[src/rtl/elastic_fork.sv]
// One-token eager fork: holds a token and offers it to every consumer selected by output_mask.
// Consumers complete independently, and a new token may load in the cycle the last one drains.
module elastic_fork #(
    parameter int unsigned DATA_WIDTH = 32,
    parameter int unsigned NUM_OUTPUT = 4
) (
    input  logic                  clk,
    input  logic                  reset,
    input  logic [DATA_WIDTH-1:0] input_data,
    input  logic                  valid_input,
    output logic                  stop_input,
    output logic [DATA_WIDTH-1:0] output_data,
    output logic [NUM_OUTPUT-1:0] valid_output,
    input  logic [NUM_OUTPUT-1:0] stop_output,
    input  logic [NUM_OUTPUT-1:0] output_mask,
    output logic [15:0]           token_count
);

    localparam logic [0:0] StEmpty = 1'b0;
    localparam logic [0:0] StFull  = 1'b1;

    logic [0:0]            state_q, state_d;
    logic [DATA_WIDTH-1:0] data_q, data_d;
    logic [NUM_OUTPUT-1:0] pending_q, pending_d;
    logic [15:0]           count_q, count_d;
    logic                  full, done, in_xfer, mask_zero;
    logic [1:0]            count_inc;

    always_comb begin
        full         = (state_q == StFull);
        // Done when no still-pending consumer is stalled this cycle.
        done         = full && ((pending_q & stop_output) == '0);
        stop_input   = full && !done;
        in_xfer      = valid_input && !stop_input;
        mask_zero    = (output_mask == '0);
        valid_output = full ? pending_q : '0;
        output_data  = data_q;
        token_count  = count_q;
    end

    always_comb begin
        state_d   = state_q;
        data_d    = data_q;
        // A pending port survives only if it was stalled.
        pending_d = full ? (pending_q & stop_output) : '0;
        // A draining token and a discarded (empty-mask) token can retire in the same cycle.
        count_inc = {1'b0, done} + {1'b0, in_xfer && mask_zero};
        count_d   = count_q + 16'(count_inc);
        if (done) begin
            state_d = StEmpty;
        end
        if (in_xfer && !mask_zero) begin
            state_d   = StFull;
            data_d    = input_data;
            pending_d = output_mask;
        end
    end

    always_ff @(posedge clk) begin
        if (reset) begin
            state_q   <= StEmpty;
            data_q    <= '0;
            pending_q <= '0;
            count_q   <= '0;
        end else begin
            state_q   <= state_d;
            data_q    <= data_d;
            pending_q <= pending_d;
            count_q   <= count_d;
        end
    end

endmodule

[config.mk]
export PLATFORM = asap7
export DESIGN_NAME = elastic_fork
export DESIGN_NICKNAME = d
export VERILOG_FILES = /design/src/rtl/elastic_fork.sv
export SDC_FILE = /design/constraint.sdc
export NUM_CORES = 1
export LEC_CHECK = 0
export BUFFER_PORTS_ARGS = -buffer_cell BUFx4_ASAP7_75t_R
export CORE_AREA = 1 1 10.2 10.4
export CORNER = BC
export DETAILED_ROUTE_END_ITERATION = 10
export DIE_AREA = 0 0 11.2 11.4
export GPL_ROUTABILITY_DRIVEN = 1
export PLACE_DENSITY = 0.68
export SYNTH_ARGS = -nofsm -noshare
export SYNTH_HDL_FRONTEND = slang
export SYNTH_SLANG_ARGS = --single-unit
[constraint.sdc]
# times in ps, capacitances in fF
create_clock -name clk -period 400 [get_ports clk]
set_input_delay 120 -clock clk [delete_from_list [all_inputs] [get_ports clk]]
set_output_delay 120 -clock clk [all_outputs]
set_load 10 [all_outputs]
[asap7_excerpts/config.mk]
# Excerpt of asap7/config.mk
# A value set with ?= is a default, which the design's own settings replace.
export DONT_USE_CELLS          = *x1p*_ASAP7* *xp*_ASAP7*
export DONT_USE_CELLS          += SDF* ICG*
export IO_PLACER_H             ?= M4
export IO_PLACER_V             ?= M5
export MIN_ROUTING_LAYER       ?= M2
export MIN_CLK_ROUTING_LAYER   ?= M4
export MAX_ROUTING_LAYER       ?= M7
[asap7_excerpts/tech.lef]
# Excerpt of asap7/lef/asap7_tech_1x_201209.lef
LAYER M1
  TYPE ROUTING ;
  DIRECTION VERTICAL ;
  PITCH 0.036 ;
  WIDTH 0.018 ;
END M1
LAYER M2
  TYPE ROUTING ;
  DIRECTION HORIZONTAL ;
  WIDTH 0.018 ;
  PITCH 0.045 0.036 ;
END M2
LAYER M3
  TYPE ROUTING ;
  DIRECTION VERTICAL ;
  PITCH 0.036 ;
  WIDTH 0.018 ;
END M3
LAYER M4
  TYPE ROUTING ;
  DIRECTION HORIZONTAL ;
  PITCH 0.048 ;
  WIDTH 0.024 ;
END M4
LAYER M5
  TYPE ROUTING ;
  DIRECTION VERTICAL ;
  PITCH 0.048 ;
  WIDTH 0.024 ;
END M5
LAYER M6
  TYPE ROUTING ;
  DIRECTION HORIZONTAL ;
  PITCH 0.064 ;
  WIDTH 0.032 ;
END M6
LAYER M7
  TYPE ROUTING ;
  DIRECTION VERTICAL ;
  PITCH 0.064 ;
  WIDTH 0.032 ;
  TYPE ROUTING ;
  DIRECTION VERTICAL ;
END M7
# Excerpt of asap7/lef/asap7sc7p5t_28_R_1x_220121a.lef
SITE asap7sc7p5t
  CLASS CORE ;
  SIZE 0.054 BY 0.270 ;
END asap7sc7p5t
[asap7_excerpts/setRC.tcl]
# Excerpt of asap7/setRC.tcl
# kohm/um and fF/um, for estimates until the routed wires are extracted.
set_layer_rc -layer M2 -resistance 4.62311E-02 -capacitance 1.84542E-01
set_layer_rc -layer M3 -resistance 3.63251E-02 -capacitance 1.53955E-01
set_layer_rc -layer M4 -resistance 2.03083E-02 -capacitance 1.89434E-01
set_layer_rc -layer M5 -resistance 1.93005E-02 -capacitance 1.71593E-01
set_layer_rc -layer M6 -resistance 1.18619E-02 -capacitance 1.76146E-01
set_layer_rc -layer M7 -resistance 1.25311E-02 -capacitance 1.47030E-01
set_wire_rc -signal -resistance 3.23151E-02 -capacitance 1.73323E-01
set_wire_rc -clock -resistance 5.13971E-02 -capacitance 1.44549E-01
[asap7_excerpts/cells.lib]
/* Excerpt of the cell library that the flow read, with its values unchanged. Cells: for some kinds
   of gate, the type with the most instances after synthesis of run 1. It also covers part of the
   worst setup path after synthesis of run 1. Some of that path's arcs have their delay table, in
   full. Where several tables fit an arc's edges, the slowest sets its delay; tables that set no
   delay on this path are left out. The other tables are samples, cut to their first index points.
   All files have the units and conditions of the first. Other cells, attributes and tables are
   omitted. */
/* asap7/lib/NLDM/asap7sc7p5t_AO_RVT_FF_nldm_211120.lib.gz */
library (asap7sc7p5t_AO_RVT_FF_nldm_211120) {
  delay_model : table_lookup;
  capacitive_load_unit (1,ff);
  leakage_power_unit : "1pW";
  time_unit : "1ps";
  voltage_unit : "1V";
  nom_temperature : 0;
  nom_voltage : 0.77;
  operating_conditions (PVT_0P77V_0C) {
    process : 1;
    temperature : 0;
    voltage : 0.77;
  }
  lu_table_template (delay_template_7x7_x1) {
    variable_1 : input_net_transition;
    variable_2 : total_output_net_capacitance;
  }
  cell (AO21x1_ASAP7_75t_R) {
    area : 0.08748;
    leakage_power () {
      value : 82.0151;
    }
    pin (Y) {
      direction : output;
      function : "(A1 * A2) + (B)";
    }
    pin (A1) {
      direction : input;
      capacitance : 0.620008;
      rise_capacitance : 0.620008;
      fall_capacitance : 0.611597;
    }
    pin (A2) {
      direction : input;
      capacitance : 0.634173;
      rise_capacitance : 0.634173;
      fall_capacitance : 0.634001;
    }
    pin (B) {
      direction : input;
      capacitance : 0.634463;
      rise_capacitance : 0.626818;
      fall_capacitance : 0.634463;
    }
  }
  cell (AO22x1_ASAP7_75t_R) {
    area : 0.13122;
    pin (Y) {
      direction : output;
      function : "(A1 * A2) + (B1 * B2)";
      timing () {
        related_pin : "B1";
        timing_sense : positive_unate;
        timing_type : combinational;
        when : "(!A1 * A2 * B2)";
        cell_fall (delay_template_7x7_x1) {
          index_1 ("5, 10, 20, 40, 80, 160, 320");
          index_2 ("0.72, 1.44, 2.88, 5.76, 11.52, 23.04, 46.08");
          values ( \
            "17.9028, 20.2715, 24.2617, 31.3879, 44.9181, 71.6076, 124.848", \
            "19.3033, 21.6672, 25.6709, 32.7941, 46.324, 73.0184, 126.269", \
            "22.463, 24.8038, 28.7521, 35.8788, 49.4147, 76.1011, 129.35", \
            "27.6652, 30.0832, 34.1575, 41.3251, 54.7311, 81.4161, 134.656", \
            "34.9541, 37.4638, 41.6523, 48.8804, 62.475, 89.286, 142.565", \
            "45.3248, 48.0885, 52.4411, 59.8622, 73.4862, 100.277, 153.65", \
            "60.9065, 64.1218, 68.9325, 76.4782, 90.3115, 116.981, 170.229" \
          );
        }
      }
    }
    pin (A1) {
      direction : input;
      capacitance : 0.415121;
      rise_capacitance : 0.415121;
      fall_capacitance : 0.414887;
    }
    pin (A2) {
      direction : input;
      capacitance : 0.451093;
      rise_capacitance : 0.445555;
      fall_capacitance : 0.451093;
    }
    pin (B1) {
      direction : input;
      capacitance : 0.439486;
      rise_capacitance : 0.439486;
      fall_capacitance : 0.434294;
    }
    pin (B2) {
      direction : input;
      capacitance : 0.466129;
      rise_capacitance : 0.466129;
      fall_capacitance : 0.465552;
    }
  }
}
/* asap7/lib/NLDM/asap7sc7p5t_INVBUF_RVT_FF_nldm_220122.lib.gz */
library (asap7sc7p5t_INVBUF_RVT_FF_nldm_211120) {
  cell (INVx1_ASAP7_75t_R) {
    area : 0.04374;
    leakage_power () {
      value : 32.6162;
    }
    pin (Y) {
      direction : output;
      function : "!A";
    }
    pin (A) {
      direction : input;
      capacitance : 0.683716;
      rise_capacitance : 0.683678;
      fall_capacitance : 0.683716;
    }
  }
}
/* asap7/lib/NLDM/asap7sc7p5t_OA_RVT_FF_nldm_211120.lib.gz */
library (asap7sc7p5t_OA_RVT_FF_nldm_211120) {
  lu_table_template (delay_template_7x7_x1) {
    variable_1 : input_net_transition;
    variable_2 : total_output_net_capacitance;
  }
  cell (OA211x2_ASAP7_75t_R) {
    area : 0.11664;
    leakage_power () {
      value : 109.87;
    }
    pin (Y) {
      direction : output;
      function : "(A1 * B * C) + (A2 * B * C)";
    }
    pin (A1) {
      direction : input;
      capacitance : 0.541166;
      rise_capacitance : 0.536639;
      fall_capacitance : 0.541166;
    }
    pin (A2) {
      direction : input;
      capacitance : 0.570419;
      rise_capacitance : 0.570067;
      fall_capacitance : 0.570419;
    }
    pin (B) {
      direction : input;
      capacitance : 0.437017;
      rise_capacitance : 0.437017;
      fall_capacitance : 0.430291;
    }
    pin (C) {
      direction : input;
      capacitance : 0.447261;
      rise_capacitance : 0.447261;
      fall_capacitance : 0.439142;
    }
  }
  cell (OAI21x1_ASAP7_75t_R) {
    area : 0.11664;
    pin (Y) {
      direction : output;
      function : "(!A1 * !A2) + (!B)";
      timing () {
        related_pin : "A1";
        timing_sense : negative_unate;
        timing_type : combinational;
        cell_rise (delay_template_7x7_x1) {
          index_1 ("5, 10, 20, 40, 80, 160, 320");
          index_2 ("0.72, 1.44, 2.88, 5.76, 11.52, 23.04, 46.08");
          values ( \
            "7.6241, 9.54004, 13.247, 20.5936, 35.1885, 64.3767, 122.719", \
            "9.12952, 11.0154, 14.7337, 22.0504, 36.7651, 65.9289, 124.215", \
            "11.6419, 13.9745, 17.9575, 25.3339, 39.8842, 68.9281, 127.262", \
            "15.0582, 18.0923, 23.2044, 31.831, 46.4458, 75.3441, 133.735", \
            "19.9028, 23.8258, 30.5066, 41.588, 58.9753, 88.3953, 146.111", \
            "27.3357, 32.2726, 40.6349, 55.1452, 78.124, 113.971, 172.629", \
            "39.0794, 45.3435, 56.0742, 74.0835, 104.022, 150.002, 223.298" \
          );
        }
      }
    }
    pin (A1) {
      direction : input;
      capacitance : 1.23921;
      rise_capacitance : 1.23921;
      fall_capacitance : 1.22492;
    }
    pin (A2) {
      direction : input;
      capacitance : 1.07892;
      rise_capacitance : 1.07761;
      fall_capacitance : 1.07892;
    }
    pin (B) {
      direction : input;
      capacitance : 1.37889;
      rise_capacitance : 1.37827;
      fall_capacitance : 1.37889;
    }
  }
}
/* asap7/lib/NLDM/asap7sc7p5t_SIMPLE_RVT_FF_nldm_211120.lib.gz */
library (asap7sc7p5t_SIMPLE_RVT_FF_nldm_250407) {
  lu_table_template (delay_template_7x7) {
    variable_1 : input_net_transition;
    variable_2 : total_output_net_capacitance;
  }
  cell (OR3x1_ASAP7_75t_R) {
    area : 0.08748;
    pin (Y) {
      direction : output;
      function : "(A) + (B) + (C)";
      timing () {
        related_pin : "B";
        timing_sense : positive_unate;
        timing_type : combinational;
        cell_fall (delay_template_7x7) {
          index_1 ("5, 10, 20, 40, 80, 160, 320");
          index_2 ("0.72, 1.44, 2.88, 5.76, 11.52, 23.04, 46.08");
          values ( \
            "19.2169, 21.7814, 26.0397, 33.4254, 47.1044, 73.8192, 127.044", \
            "20.2748, 22.8326, 27.0857, 34.4821, 48.1633, 74.8882, 128.115", \
            "22.4748, 25.0305, 29.2927, 36.6892, 50.3726, 77.0935, 130.352", \
            "25.9875, 28.6273, 33.0291, 40.5594, 54.3197, 81.0686, 134.302", \
            "31.447, 34.216, 38.7115, 46.3394, 60.2711, 87.1582, 140.417", \
            "40.3625, 43.3191, 47.9924, 55.8124, 69.782, 96.7108, 150.181", \
            "54.7927, 58.0733, 63.2417, 71.4313, 85.6963, 112.686, 165.906" \
          );
        }
      }
    }
    pin (A) {
      direction : input;
      capacitance : 0.653695;
      rise_capacitance : 0.653695;
      fall_capacitance : 0.652467;
    }
    pin (B) {
      direction : input;
      capacitance : 0.613187;
      rise_capacitance : 0.60146;
      fall_capacitance : 0.613187;
    }
    pin (C) {
      direction : input;
      capacitance : 0.646268;
      rise_capacitance : 0.633163;
      fall_capacitance : 0.646268;
    }
  }
}
/* asap7/lib/NLDM/asap7sc7p5t_SEQ_RVT_FF_nldm_220123.lib */
library (asap7sc7p5t_SEQ_RVT_FF_nldm_220123) {
  power_lut_template (passive_power_template_7x1) {
    variable_1 : input_transition_time;
  }
  cell (DFFHQNx1_ASAP7_75t_R) {
    area : 0.2916;
    leakage_power () {
      value : 150.698;
    }
    pin (QN) {
      direction : output;
      function : "IQN";
    }
    pin (CLK) {
      direction : input;
      capacitance : 0.52201;
      rise_capacitance : 0.517449;
      fall_capacitance : 0.52201;
      internal_power () {
        when : "(!D * !QN)";
        fall_power (passive_power_template_7x1) {
          index_1 ("5, 10");
          values ( \
            "0.729938, 0.724046" \
          );
        }
      }
    }
    pin (D) {
      direction : input;
      capacitance : 0.62135;
      rise_capacitance : 0.62135;
      fall_capacitance : 0.619256;
    }
    ff (IQN,IQNN) {
      clocked_on : "CLK";
      next_state : "!D";
    }
  }
}
The excerpt's cells in the synthesized netlist of run 1
Instances and area: INVx1 (number 57, area of all instances 2.493 sq um); DFFHQNx1 (number 53, area of all instances 15.455 sq um); AO21x1 (number 33, area of all instances 2.887 sq um); OA211x2 (number 32, area of all instances 3.732 sq um); OR3x1 (number 6, area of all instances 0.525 sq um); OAI21x1 (number 5, area of all instances 0.583 sq um); AO22x1 (number 2, area of all instances 0.262 sq um); types not in the excerpt (19) (number 71, area of all instances 6.926 sq um); all cells (number 259, area of all instances 32.863 sq um).

Slew, load and delay along the worst setup path after synthesis of run 1
Ideal clock, no wire load.

Kind: input port to flip-flop. Input arrival: 120.0 ps.

Arc by arc: AO22x1 (timing arc B1->Y, edge in and out fall->fall, input transition 0.0 ps, fanout 2, output load 1.84 fF, arc delay 20.0 ps); OAI21x1 (timing arc A1->Y, edge in and out fall->rise, input transition 13.5 ps, fanout 2, output load 1.15 fF, arc delay 11.2 ps); BUFx2 (timing arc A->Y, edge in and out rise->rise, input transition 14.2 ps, fanout 10, output load 6.65 fF, arc delay 23.1 ps); INVx1 (timing arc A->Y, edge in and out rise->fall, input transition 22.6 ps, fanout 3, output load 11.23 fF, arc delay 34.6 ps); OR3x1 (timing arc B->Y, edge in and out fall->fall, input transition 57.0 ps, fanout 1, output load 1.65 fF, arc delay 31.7 ps); FAx1 (timing arc CI->CON, edge in and out fall->rise, input transition 14.2 ps, fanout 3, output load 2.33 fF, arc delay 24.8 ps); INVx1 (timing arc A->Y, edge in and out rise->fall, input transition 43.0 ps, fanout 3, output load 1.78 fF, arc delay 14.7 ps); OR5x2 (timing arc C->Y, edge in and out fall->fall, input transition 18.2 ps, fanout 7, output load 4.64 fF, arc delay 46.5 ps); OR4x2 (timing arc C->Y, edge in and out fall->fall, input transition 22.7 ps, fanout 4, output load 3.52 fF, arc delay 38.7 ps); OAI21x1 (timing arc A1->Y, edge in and out fall->rise, input transition 17.8 ps, fanout 1, output load 0.65 fF, arc delay 10.9 ps); AND3x2 (timing arc C->Y, edge in and out rise->rise, input transition 12.7 ps, fanout 1, output load 0.62 fF, arc delay 20.2 ps).

Arrival: 396.3 ps. Data required time: 384.8 ps. Slack: -11.5 ps.

==> flow_summary.ini, run 1 <==
[status]
status = completed

[setup_path]
critical_path_class = in2reg
worst-endpoint-arrival_ps = 366
critical_path_required_ps = 433
timing.rr.start = pending_q[2]
crit_path_max_incr_delay_ps = 48
worst_setup_ep_type = flip-flop
kind_of_start_point_of_the_critical_path = primary input
timing.critical_path.cells = BUFx4, AO22x1, OAI21x1, INVx2, OR3x1, FAx1, INVx1, OR5x2, OR4x2, OAI21x1, AND3x2
cp_common_cell = OAI21x1
timing.critical_path.fanout_max = 7
slowest_stage = OR5x2
cell_depth_of_the_worst_flop_to_flop_path = 11
worst_r2r_endpoint = token_count[15]
r2r_slack_ps = 109

[worst_hold_path]
timing.hold.worst_endpoint = token_count[6]
hold_class = reg2reg
hp-start = token_count[6]
min_path_cells = 2

[routing]
detail_route.vias_per_cell = 5.93
dr_wl_m3_um = 295
totalWireLength_um = 690
drt_iter0_markers = 68
antenna_left = 0
routed-wl-m4_um = 91
drc_errors = 0
routed-via-count = 2478
dr.pass1.iters = 2
wl_m2_um = 265
detail_route.wl_per_cell_um = 1.65

[place]
hpwl_after_detailed_placement_um = 510
io_buffers = 95
gpl.final_weighted_congestion = 0.536

[cts]
worst_skew_pair.late_latency_ps = 43
cts_tree = done
cts_buffers = 5
post_cts.repair.setup_buffers = 0
worst_setup_hold_path_clk_slew_ps = 34
post_cts_resize_count = 0
cts_hold_repair.buffers = 0
clock_tree.root_cell = BUFx2
cts_sinks = 53
htree_levels = 2
clk_path_buf_depth = 2

[layout]
final_layout_net_count = 393
finish.utilization_pct = 53.1
mostFrequentLayoutCells = BUFx4 (95), INVx1 (56), DFFHQNx1 (53), AO21x1 (33), OA211x2 (32)
register_area_sq_um = 15.5
drive_gt1_share_pct = 47.1
antenna_cells_inserted = 0
area_occupied_by_multi_input_gates_sq_um = 13.7
layout_commonest_cell = BUFx4
synthToLayoutAreaGrowth_pct = 35.4
nFillCells = 450

[grt]
grt_first_pass_wirelength_um = 1140
global_route.usage.total_pct = 6.75
grt-ovfl-total = 0
vias_in_the_first_global_route = 2550
grt_max_degree = 38

[sta]
final.setup.tns_ps = 0
timing.fmax_ghz = 3.00
post-route-min-period_ps = 333
final_min_period_over_clock_period_pct = 83.3
setup_repair_after_global_routing_missed_its_margin = no
timing.max_slew.rel_slack_pct = 65.8
timing.final.setup_violations = 0
clock-skew-final_ps = 4.03
timing_hold_violations_final = 0
worst_slew_pin_slew_ps = 110
maxSlewViolCount = 0

[floorplanning]
area_of_the_die_sq_um = 128
die_h_um = 11.4
io_pins = 96
initial_core_util_pct = 39.2
die_w_um = 11.2
fp.coreArea_sq_um = 83.8
num_rows = 34

[yosys]
synthesis.area_sq_um = 32.9
synth_seq_cells = 53
synth_sequential_area_ratio_pct = 47.0
postSynthNetCount = 303
synth-warning-count = 1
netlist-cell-type-count = 26
postSynthAreaPerCell_sq_um = 0.127
netlist_instances = 259

[power_and_ir_drop]
report.power.total_uw = 431
power-per-cell-area_mw_per_mm2 = 9700
largest_voltage_drop_on_the_vdd_net_v = 0.00244
static-leakage-power_nw = 27.3

[flow_run]
max-cap-violations = 0
## worst max-delay path by stage
stage | to | from | cells past startpoint
CTS | token_count[15] | stop_output[3] | 11
finish | token_count[15] | stop_output[3] | 11
global route | token_count[15] | stop_output[3] | 11
global placement | token_count[15] | stop_output[3] | 11
detailed placement | token_count[15] | stop_output[3] | 11
floorplan | token_count[15] | stop_output[3] | 11
## power by group
group          internal, mW  switching (mW)  total, mW
Clock                0.0278          0.0635     0.0914
Sequential            0.213         0.00463      0.217
Combinational        0.0549          0.0677      0.123
Total                 0.295           0.136      0.431
## layout make-up
type	instances	area share, %
flip-flops and latches	53	34.7
multi-input cells	133	30.9
repair buffers	99	22.8
inverters	57	5.64
well taps	68	4.46
clock buffers	7	1.25
clock inverters	1	0.164
## through the flow
| stage | setup WS (ps) | instance area [sq um] | std cells | hold slack (ps) |
|---|---|---|---|---|
| after floorplan | 4.38 | 32.9 | 259 | 45.8 |
| after global placement | 19.9 | 43.9 | 410 | 47.3 |
| after detailed placement | 18.1 | 43.9 | 410 | 47.5 |
| final | 66.8 | 44.5 | 418 | 49.3 |
| after CTS | 67.3 | 44.5 | 418 | 49.2 |
| after global routing | 60.0 | 44.5 | 418 | 52.0 |
## synthesized netlist by cell type, drive strengths merged
master / instances / area [sq um]
DFFHQN: 53 / 15.5
OR3: 8 / 0.787
AO32: 3 / 0.350
FA: 1 / 0.204
OR2: 6 / 0.525
OA21: 1 / 0.102
OR4: 3 / 0.335
OAI21: 5 / 0.583
OA211: 32 / 3.73
INV: 57 / 2.49
AND3: 11 / 0.977
AND4: 1 / 0.102
NOR2: 4 / 0.350
BUF: 16 / 1.17
AO22: 2 / 0.262
XNOR2: 5 / 0.846
OR5: 2 / 0.248
AO21: 33 / 2.89
AND2: 10 / 0.933
NAND2: 6 / 0.525
## cell families after synthesis
logic type      count (synthesis)  synth area share [%]
compound gates                 76                  24.1
xor+xnor                        5                  2.57
simple gates                   51                  14.6
flops                          53                  47.0
buf+inv                        73                  11.1
fa+ha+maj                       1                 0.621
## metal layers
metal | GRT usage (%) | vias up | share of wire, %
M7 | 0 | - | 0
M6 | 0 | 0 | 0
M5 | 2.42 | 0 | 5.4
M4 | 4.99 | 54 | 13
M3 | 12.1 | 146 | 43
M2 | 13.9 | 1252 | 38
M1 | - | 1026 | -
## registers in the layout, summed over array words and instances, names as in the netlist
register / flops
token_count: 16
full: 1
output_data: 32
pending_q: 4
## worst max-delay path: cells and delay by family
kind | cells | cell delay (ps)
adders and majority gates | 1 | 26
and+or+nand+nor | 4 | 131
buffers and inverters | 3 | 39
AOI/OAI and AO/OA | 3 | 48
(Power assumes the default switching activity.)
==> run 2, diff against run 1 <==
==> config.mk (replaced) <==
export PLATFORM = asap7
export DESIGN_NAME = elastic_fork
export DESIGN_NICKNAME = d
export VERILOG_FILES = /design/src/rtl/elastic_fork.sv
export SDC_FILE = /design/constraint.sdc
export NUM_CORES = 1
export LEC_CHECK = 0
export ABC_AREA = 1
export BUFFER_PORTS_ARGS = -buffer_cell BUFx4_ASAP7_75t_R
export CORE_AREA = 1 1 11.2 11.4
export CORNER = BC
export DETAILED_ROUTE_END_ITERATION = 10
export DIE_AREA = 0 0 12.2 12.4
export GPL_ROUTABILITY_DRIVEN = 1
export PLACE_DENSITY = 0.66
export SYNTH_ARGS = -nofsm -noshare
export SYNTH_HDL_FRONTEND = slang
export SYNTH_SLANG_ARGS = --single-unit
==> constraint.sdc (replaced) <==
# times in ps, capacitances in fF
create_clock -name clk -period 310 [get_ports clk]
set_input_delay 93 -clock clk [delete_from_list [all_inputs] [get_ports clk]]
set_output_delay 93 -clock clk [all_outputs]
set_load 10 [all_outputs]
==> flow_summary.ini, run 2 <==
[status]
status = completed

[cts]
cts_sinks = 53
clk_path_buf_depth = 2
cts_tree = done
cts_hold_repair.buffers = 0
worst_setup_hold_path_clk_slew_ps = 33
htree_levels = 2
post_cts.repair.setup_buffers = 0
clock_tree.root_cell = BUFx2
cts_buffers = 5
post_cts_resize_count = 0
worst_skew_pair.late_latency_ps = 43

[yosys]
synth_seq_cells = 53
synth-warning-count = 1
fraction_of_the_mapped_netlist_area_in_compound_gates_pct = 14.6
synth_area_leaders = DFFHQNx1 (39%), OAI21x1 (10%), NOR2x1 (8.7%)
synthesis.area_sq_um = 40.1
synth-xor-area-share_pct = 0.400
synth_largest_type_area_fraction_pct = 38.6
netlist-cell-type-count = 26
yosys.area_share.simple_pct = 34.2
post_synth_fa_ha_maj_area_fraction_pct = 0.509
synth_area_leader = DFFHQNx1
share_of_flip_flops_with_an_asynchronous_set_or_reset_pct = 0
yosys_most_used_dff = DFFHQNx1
postSynthAreaPerCell_sq_um = 0.128
netlist_instances = 314
synth_common_cells = DFFHQNx1 (53), INVx1 (53), NOR2x1 (40)
postSynthNetCount = 358
largest_family_of_logic_cells_by_synthesized_area = simple AND/OR/NAND/NOR gates
synth_sequential_area_ratio_pct = 38.6

[grt]
grt_first_pass_wirelength_um = 1240
busiest_layer_in_global_routing = M2
grt_max_degree = 26
vias_in_the_first_global_route = 2858
use_m2_pct = 12.7
grt.m4_usage_pct = 4.47
global_route.usage.total_pct = 6.17
grt.m3_usage_pct = 11.1
grt-ovfl-total = 0

[routing]
detail_route.vias_per_cell = 5.48
totalWireLength_um = 723
detail_route.wl_per_cell_um = 1.47
dr.pass1.iters = 4
routed-via-count = 2700
antenna_left = 0
drt_iter0_markers = 53
drc_errors = 0

[setup_path]
cpLargestDelayFamily = buffers and inverters
worst_setup_ep_type = output port
timing.rr.start = pending_q[3]
critPathBufInv = 4
worst_r2r_endpoint = token_count[9]
critical_path_class = in2out
timing.critical_path.cells = BUFx4, NAND2x1, NAND2x1, OAI21x1, BUFx3, INVx1, BUFx4
r2r_slack_ps = 53
cell_depth_of_the_worst_flop_to_flop_path = 14
worst-endpoint-arrival_ps = 197
kind_of_start_point_of_the_critical_path = primary input
slowest_stage = BUFx4
crit_path_max_incr_delay_ps = 25
critical_path_required_ps = 217
timing.critical_path.fanout_max = 3

[sta]
timing.max_slew.rel_slack_pct = 76.8
timing_hold_violations_final = 0
post-route-min-period_ps = 289
setup_repair_after_global_routing_missed_its_margin = no
setup_slack_ps = 20.5
final.setup.tns_ps = 0
final_min_period_over_clock_period_pct = 93.4
worst_slew_pin_slew_ps = 74.4
maxSlewViolCount = 0
clock-skew-final_ps = 4.85
timing.fmax_ghz = 3.45
timing.final.setup_violations = 0

[place]
post-place-ws_ps = -3.96
io_buffers = 95
hpwl_after_detailed_placement_um = 587
gpl.final_weighted_congestion = 0.530

[worst_hold_path]
hold_class = reg2reg
min_path_cells = 1
hp-start = token_count[10]
timing.hold.worst_endpoint = token_count[10]

[floorplanning]
area_of_the_die_sq_um = 151
fp.coreArea_sq_um = 104
io_pins = 96
num_rows = 38
die_w_um = 12.2
initial_core_util_pct = 38.5
die_h_um = 12.4

[layout]
drive_gt1_share_pct = 42.7
mostFrequentLayoutCells = BUFx4 (95), DFFHQNx1 (53), INVx1 (52), NOR2x1 (40), OAI21x1 (35)
synthToLayoutAreaGrowth_pct = 30.6
finish.utilization_pct = 50.3
antenna_cells_inserted = 0
largest_register_ffs = 32
final_layout_net_count = 461
layout_commonest_cell = BUFx4

[power_and_ir_drop]
p_seq_share_pct = 45.2
combinationalPowerShare_pct = 30.2
report.power.total_uw = 630
largest_voltage_drop_on_the_vdd_net_v = 0.00332
power-per-cell-area_mw_per_mm2 = 12000
static-leakage-power_nw = 33.2
power.clock.fraction_pct = 24.6
p_sw_uw = 202
internal_power_uw = 428
switching_share_pct = 32.0

[flow_run]
max-cap-violations = 0
run 2: cell count changes in the layout (fill, tap and decap cells not counted), sizes merged, moves of 3 or more:
| cell | before | now |
|---|---|---|
| AND2 | 10 | 35 |
| AOI21 | 0 | 10 |
| OA211 | 32 | 0 |
| XNOR2 | 5 | 0 |
| OR3 | 8 | 1 |
| OR2 | 6 | 3 |
| NOR2 | 4 | 50 |
| AO32 | 3 | 0 |
| NAND2 | 6 | 25 |
| NAND3 | 0 | 5 |
| AO21 | 33 | 7 |
| OAI21 | 5 | 35 |
| BUF | 106 | 116 |
run 2: area by class of cell:
type | count | area [sq um]
Timing Repair Buffer | 109 | 11.0
Clock buffer | 7 | 0.919
Multi-Input combinational cell | 188 | 20.0
Inverter | 60 | 2.74
Fill cell | 558 | 51.8
Tap cell | 76 | 2.22
Sequential cell | 53 | 15.5
run 2: metrics by stage:
stage | area (sq um) | instances | hold slack, ps
after floorplan | 40.2 | 314 | 40.1
after global placement | 51.4 | 486 | 42.4
after detailed placement | 51.4 | 486 | 42.2
after CTS | 52.4 | 493 | 43.6
after global routing | 52.4 | 493 | 45.4
final | 52.4 | 493 | 43.3
run 2: worst max-delay path by stage:
stage                    from  slack [ps]             end  cells past startpoint
6_report       stop_output[1]          21      stop_input                      7
3_3_place_gp   stop_output[2]           1  token_count[9]                     14
3_5_place_dp   stop_output[2]          -4  token_count[9]                     14
4_1_cts        stop_output[1]          21      stop_input                      7
2_1_floorplan  stop_output[2]           1  token_count[9]                     13
5_1_grt        stop_output[1]          18      stop_input                      7
run 2: per-layer routing:
layer  wire length, um  vias to the layer above
M7                   0                        -
M6                   0                        0
M5                  46                        0
M4                 102                       54
M3                 295                      162
M2                 278                     1337
M1                   -                     1147
run 2: power by group through the flow:
stage	logic [mW]	registers (mW)	clock network, mW
2_1_floorplan	0.144	0.293	0
6_report	0.190	0.285	0.155
5_1_grt	0.197	0.286	0.166
3_3_place_gp	0.190	0.294	0
4_1_cts	0.192	0.285	0.159
3_5_place_dp	0.191	0.294	0
run 2: kinds of logic after synthesis:
| group | count (synthesis) |
|---|---|
| flops | 53 |
| simple gates | 134 |
| xor+xnor | 1 |
| buf+inv | 73 |
| fa+ha+maj | 1 |
| compound gates | 52 |
==> run 3, diff against run 2 <==
==> config.mk (replaced) <==
export PLATFORM = asap7
export DESIGN_NAME = elastic_fork
export DESIGN_NICKNAME = d
export VERILOG_FILES = /design/src/rtl/elastic_fork.sv
export SDC_FILE = /design/constraint.sdc
export NUM_CORES = 1
export LEC_CHECK = 0
export BUFFER_PORTS_ARGS = -buffer_cell BUFx4_ASAP7_75t_R
export CORE_AREA = 1 1 10.2 10.4
export CORNER = BC
export DETAILED_ROUTE_END_ITERATION = 10
export DIE_AREA = 0 0 11.2 11.4
export PLACE_DENSITY = 0.68
export SYNTH_ARGS = -nofsm -noshare
export SYNTH_HDL_FRONTEND = slang
export SYNTH_SLANG_ARGS = --single-unit
==> flow_summary.ini, run 3 (synthesis gave the netlist of run 1 again) <==
[sta]
timing.final.setup_violations = 0
maxSlewViolCount = 0
timing.fmax_ghz = 3.28
post-route-min-period_ps = 304
clock-skew-final_ps = 5.12
final.hold.worst_slack_ps = 48.9
timing_hold_violations_final = 0
timing.max_slew.rel_slack_pct = 73.7
setup_repair_after_global_routing_missed_its_margin = no
worst_slew_pin_slew_ps = 84.2
final_min_period_over_clock_period_pct = 98.2

[cts]
cts_buffers = 5
cts_hold_repair.buffers = 0
clk_path_buf_depth = 2
cts_sinks = 53
worst_setup_hold_path_clk_slew_ps = 32
cts_tree = done
htree_levels = 2
clock_tree.root_cell = BUFx2
post_cts_resize_count = 0
post_cts.repair.setup_buffers = 0
worst_skew_pair.late_latency_ps = 43

[floorplanning]
num_rows = 34
die_h_um = 11.4
initial_core_util_pct = 39.2
die_w_um = 11.2
io_pins = 96
fp.coreArea_sq_um = 83.8
area_of_the_die_sq_um = 128

[setup_path]
slowest_stage = OR5x2
cpLargestDelayFamily = simple AND/OR/NAND/NOR gates
worst_setup_ep_type = flip-flop
critPathBufInv = 3
timing.critical_path.fanout_max = 7
kind_of_start_point_of_the_critical_path = primary input
critical_path_required_ps = 342
r2r_slack_ps = 19
timing.critical_path.cells = BUFx4, AO22x2, OAI21x1, INVx6, OR3x1, FAx1, INVx1, OR5x2, OR4x2, OAI21x1, AND3x2
crit_path_max_incr_delay_ps = 49
cp_common_cell = OAI21x1
worst-endpoint-arrival_ps = 337
critical_path_class = in2reg

[layout]
drive_gt1_share_pct = 48.5
layout_commonest_cell = BUFx4
antenna_cells_inserted = 0
area_occupied_by_multi_input_gates_sq_um = 13.8
final_layout_net_count = 398
largest_register_ffs = 32
nFillCells = 442
synthToLayoutAreaGrowth_pct = 38.0
mostFrequentLayoutCells = BUFx4 (95), INVx1 (56), DFFHQNx1 (53), AO21x1 (33), OA211x2 (32)
layout.cells.non_filler = 423
finish.utilization_pct = 54.1
register_area_sq_um = 15.5

[place]
io_buffers = 95
hpwl_after_detailed_placement_um = 529
dp.cells = 415
gpl.final_weighted_congestion = 0.538

[routing]
totalWireLength_um = 694
drc_errors = 0
detail_route.vias_per_cell = 6.00
drt_iter0_markers = 115
routed-wl-m4_um = 96
dr_wl_m3_um = 297
detail_route.wl_per_cell_um = 1.64
wl_m2_um = 260
dr.pass1.iters = 4
routed-via-count = 2538
antenna_left = 0

[grt]
grt_first_pass_wirelength_um = 1160
grt_max_degree = 38
grt-ovfl-total = 0
vias_in_the_first_global_route = 2623
global_route.usage.total_pct = 6.84

[worst_hold_path]
hold_class = reg2reg

[power_and_ir_drop]
largest_voltage_drop_on_the_vdd_net_v = 0.00266
power-per-cell-area_mw_per_mm2 = 13000
static-leakage-power_nw = 28.4

[status]
status = completed

[flow_run]
max-cap-violations = 0
-- run 3: cell count changes in the layout (fill, tap and decap cells not counted), moves of 5 or more --
cell and delta:
OR3x1 +5, NOR2x2 -10, OAI21x1 -30, NAND2x1 -16
BUFx3 -6, AND2x4 -10, AO21x1 +26, NOR2x1 -36
AOI21x1 -10, INVx2 -8, OA211x2 +32, AND2x2 -15
-- run 3: layout make-up --
| cell class | instances | share of cell area [%] |
|---|---|---|
| Timing Repair Buffer | 104 | 23.5 |
| Tap cell | 68 | 4.37 |
| Sequential cell | 53 | 34.1 |
| Clock buffer | 8 | 1.99 |
| Inverter | 57 | 5.66 |
| Multi-Input combinational cell | 133 | 30.4 |
-- run 3: worst paths after layout --
path | from | endpoint | cells after the start
worst min register to register | token_count[6] | token_count[6] | 2
worst min-delay path | token_count[6] | token_count[6] | 2
worst max-delay path | stop_output[1] | token_count[15] | 11
worst max register to register | pending_q[0] | token_count[15] | 11
-- run 3: through the flow --
| stage | power [mW] | TNS [ps] | area (sq um) | setup slack [ps] |
|---|---|---|---|---|
| 3_3_place_gp | 0.451 | -254 | 44.4 | -38.2 |
| 4_1_cts | 0.596 | 0 | 45.3 | 8.23 |
| 5_1_grt | 0.607 | 0 | 45.3 | 1.32 |
| 3_5_place_dp | 0.451 | -276 | 44.4 | -41.0 |
| 6_report | 0.591 | 0 | 45.3 | 5.54 |
| 2_1_floorplan | 0.399 | -244 | 33.0 | -37.3 |
-- run 3: worst min-delay path, delay by kind of cell, from the launching register on --
family | cells | cell delay (ps)
and+or+nand+nor | 2 | 19
DFF | 1 | 44
-- run 3: report_power, final --
part | internal (mW) | total [mW] | switching [mW]
Sequential | 0.274 | 0.280 | 0.00532
Combinational | 0.0724 | 0.161 | 0.0889
Clock | 0.0701 | 0.150 | 0.0802
-- run 3: routing by layer --
metal	GRT usage, %	vias up	share of wire [%]
M7	0	-	0
M6	0	0	0
M5	2.71	0	5.8
M4	5.05	47	14
M3	12.2	171	43
M2	14.0	1283	37
M1	-	1037	-
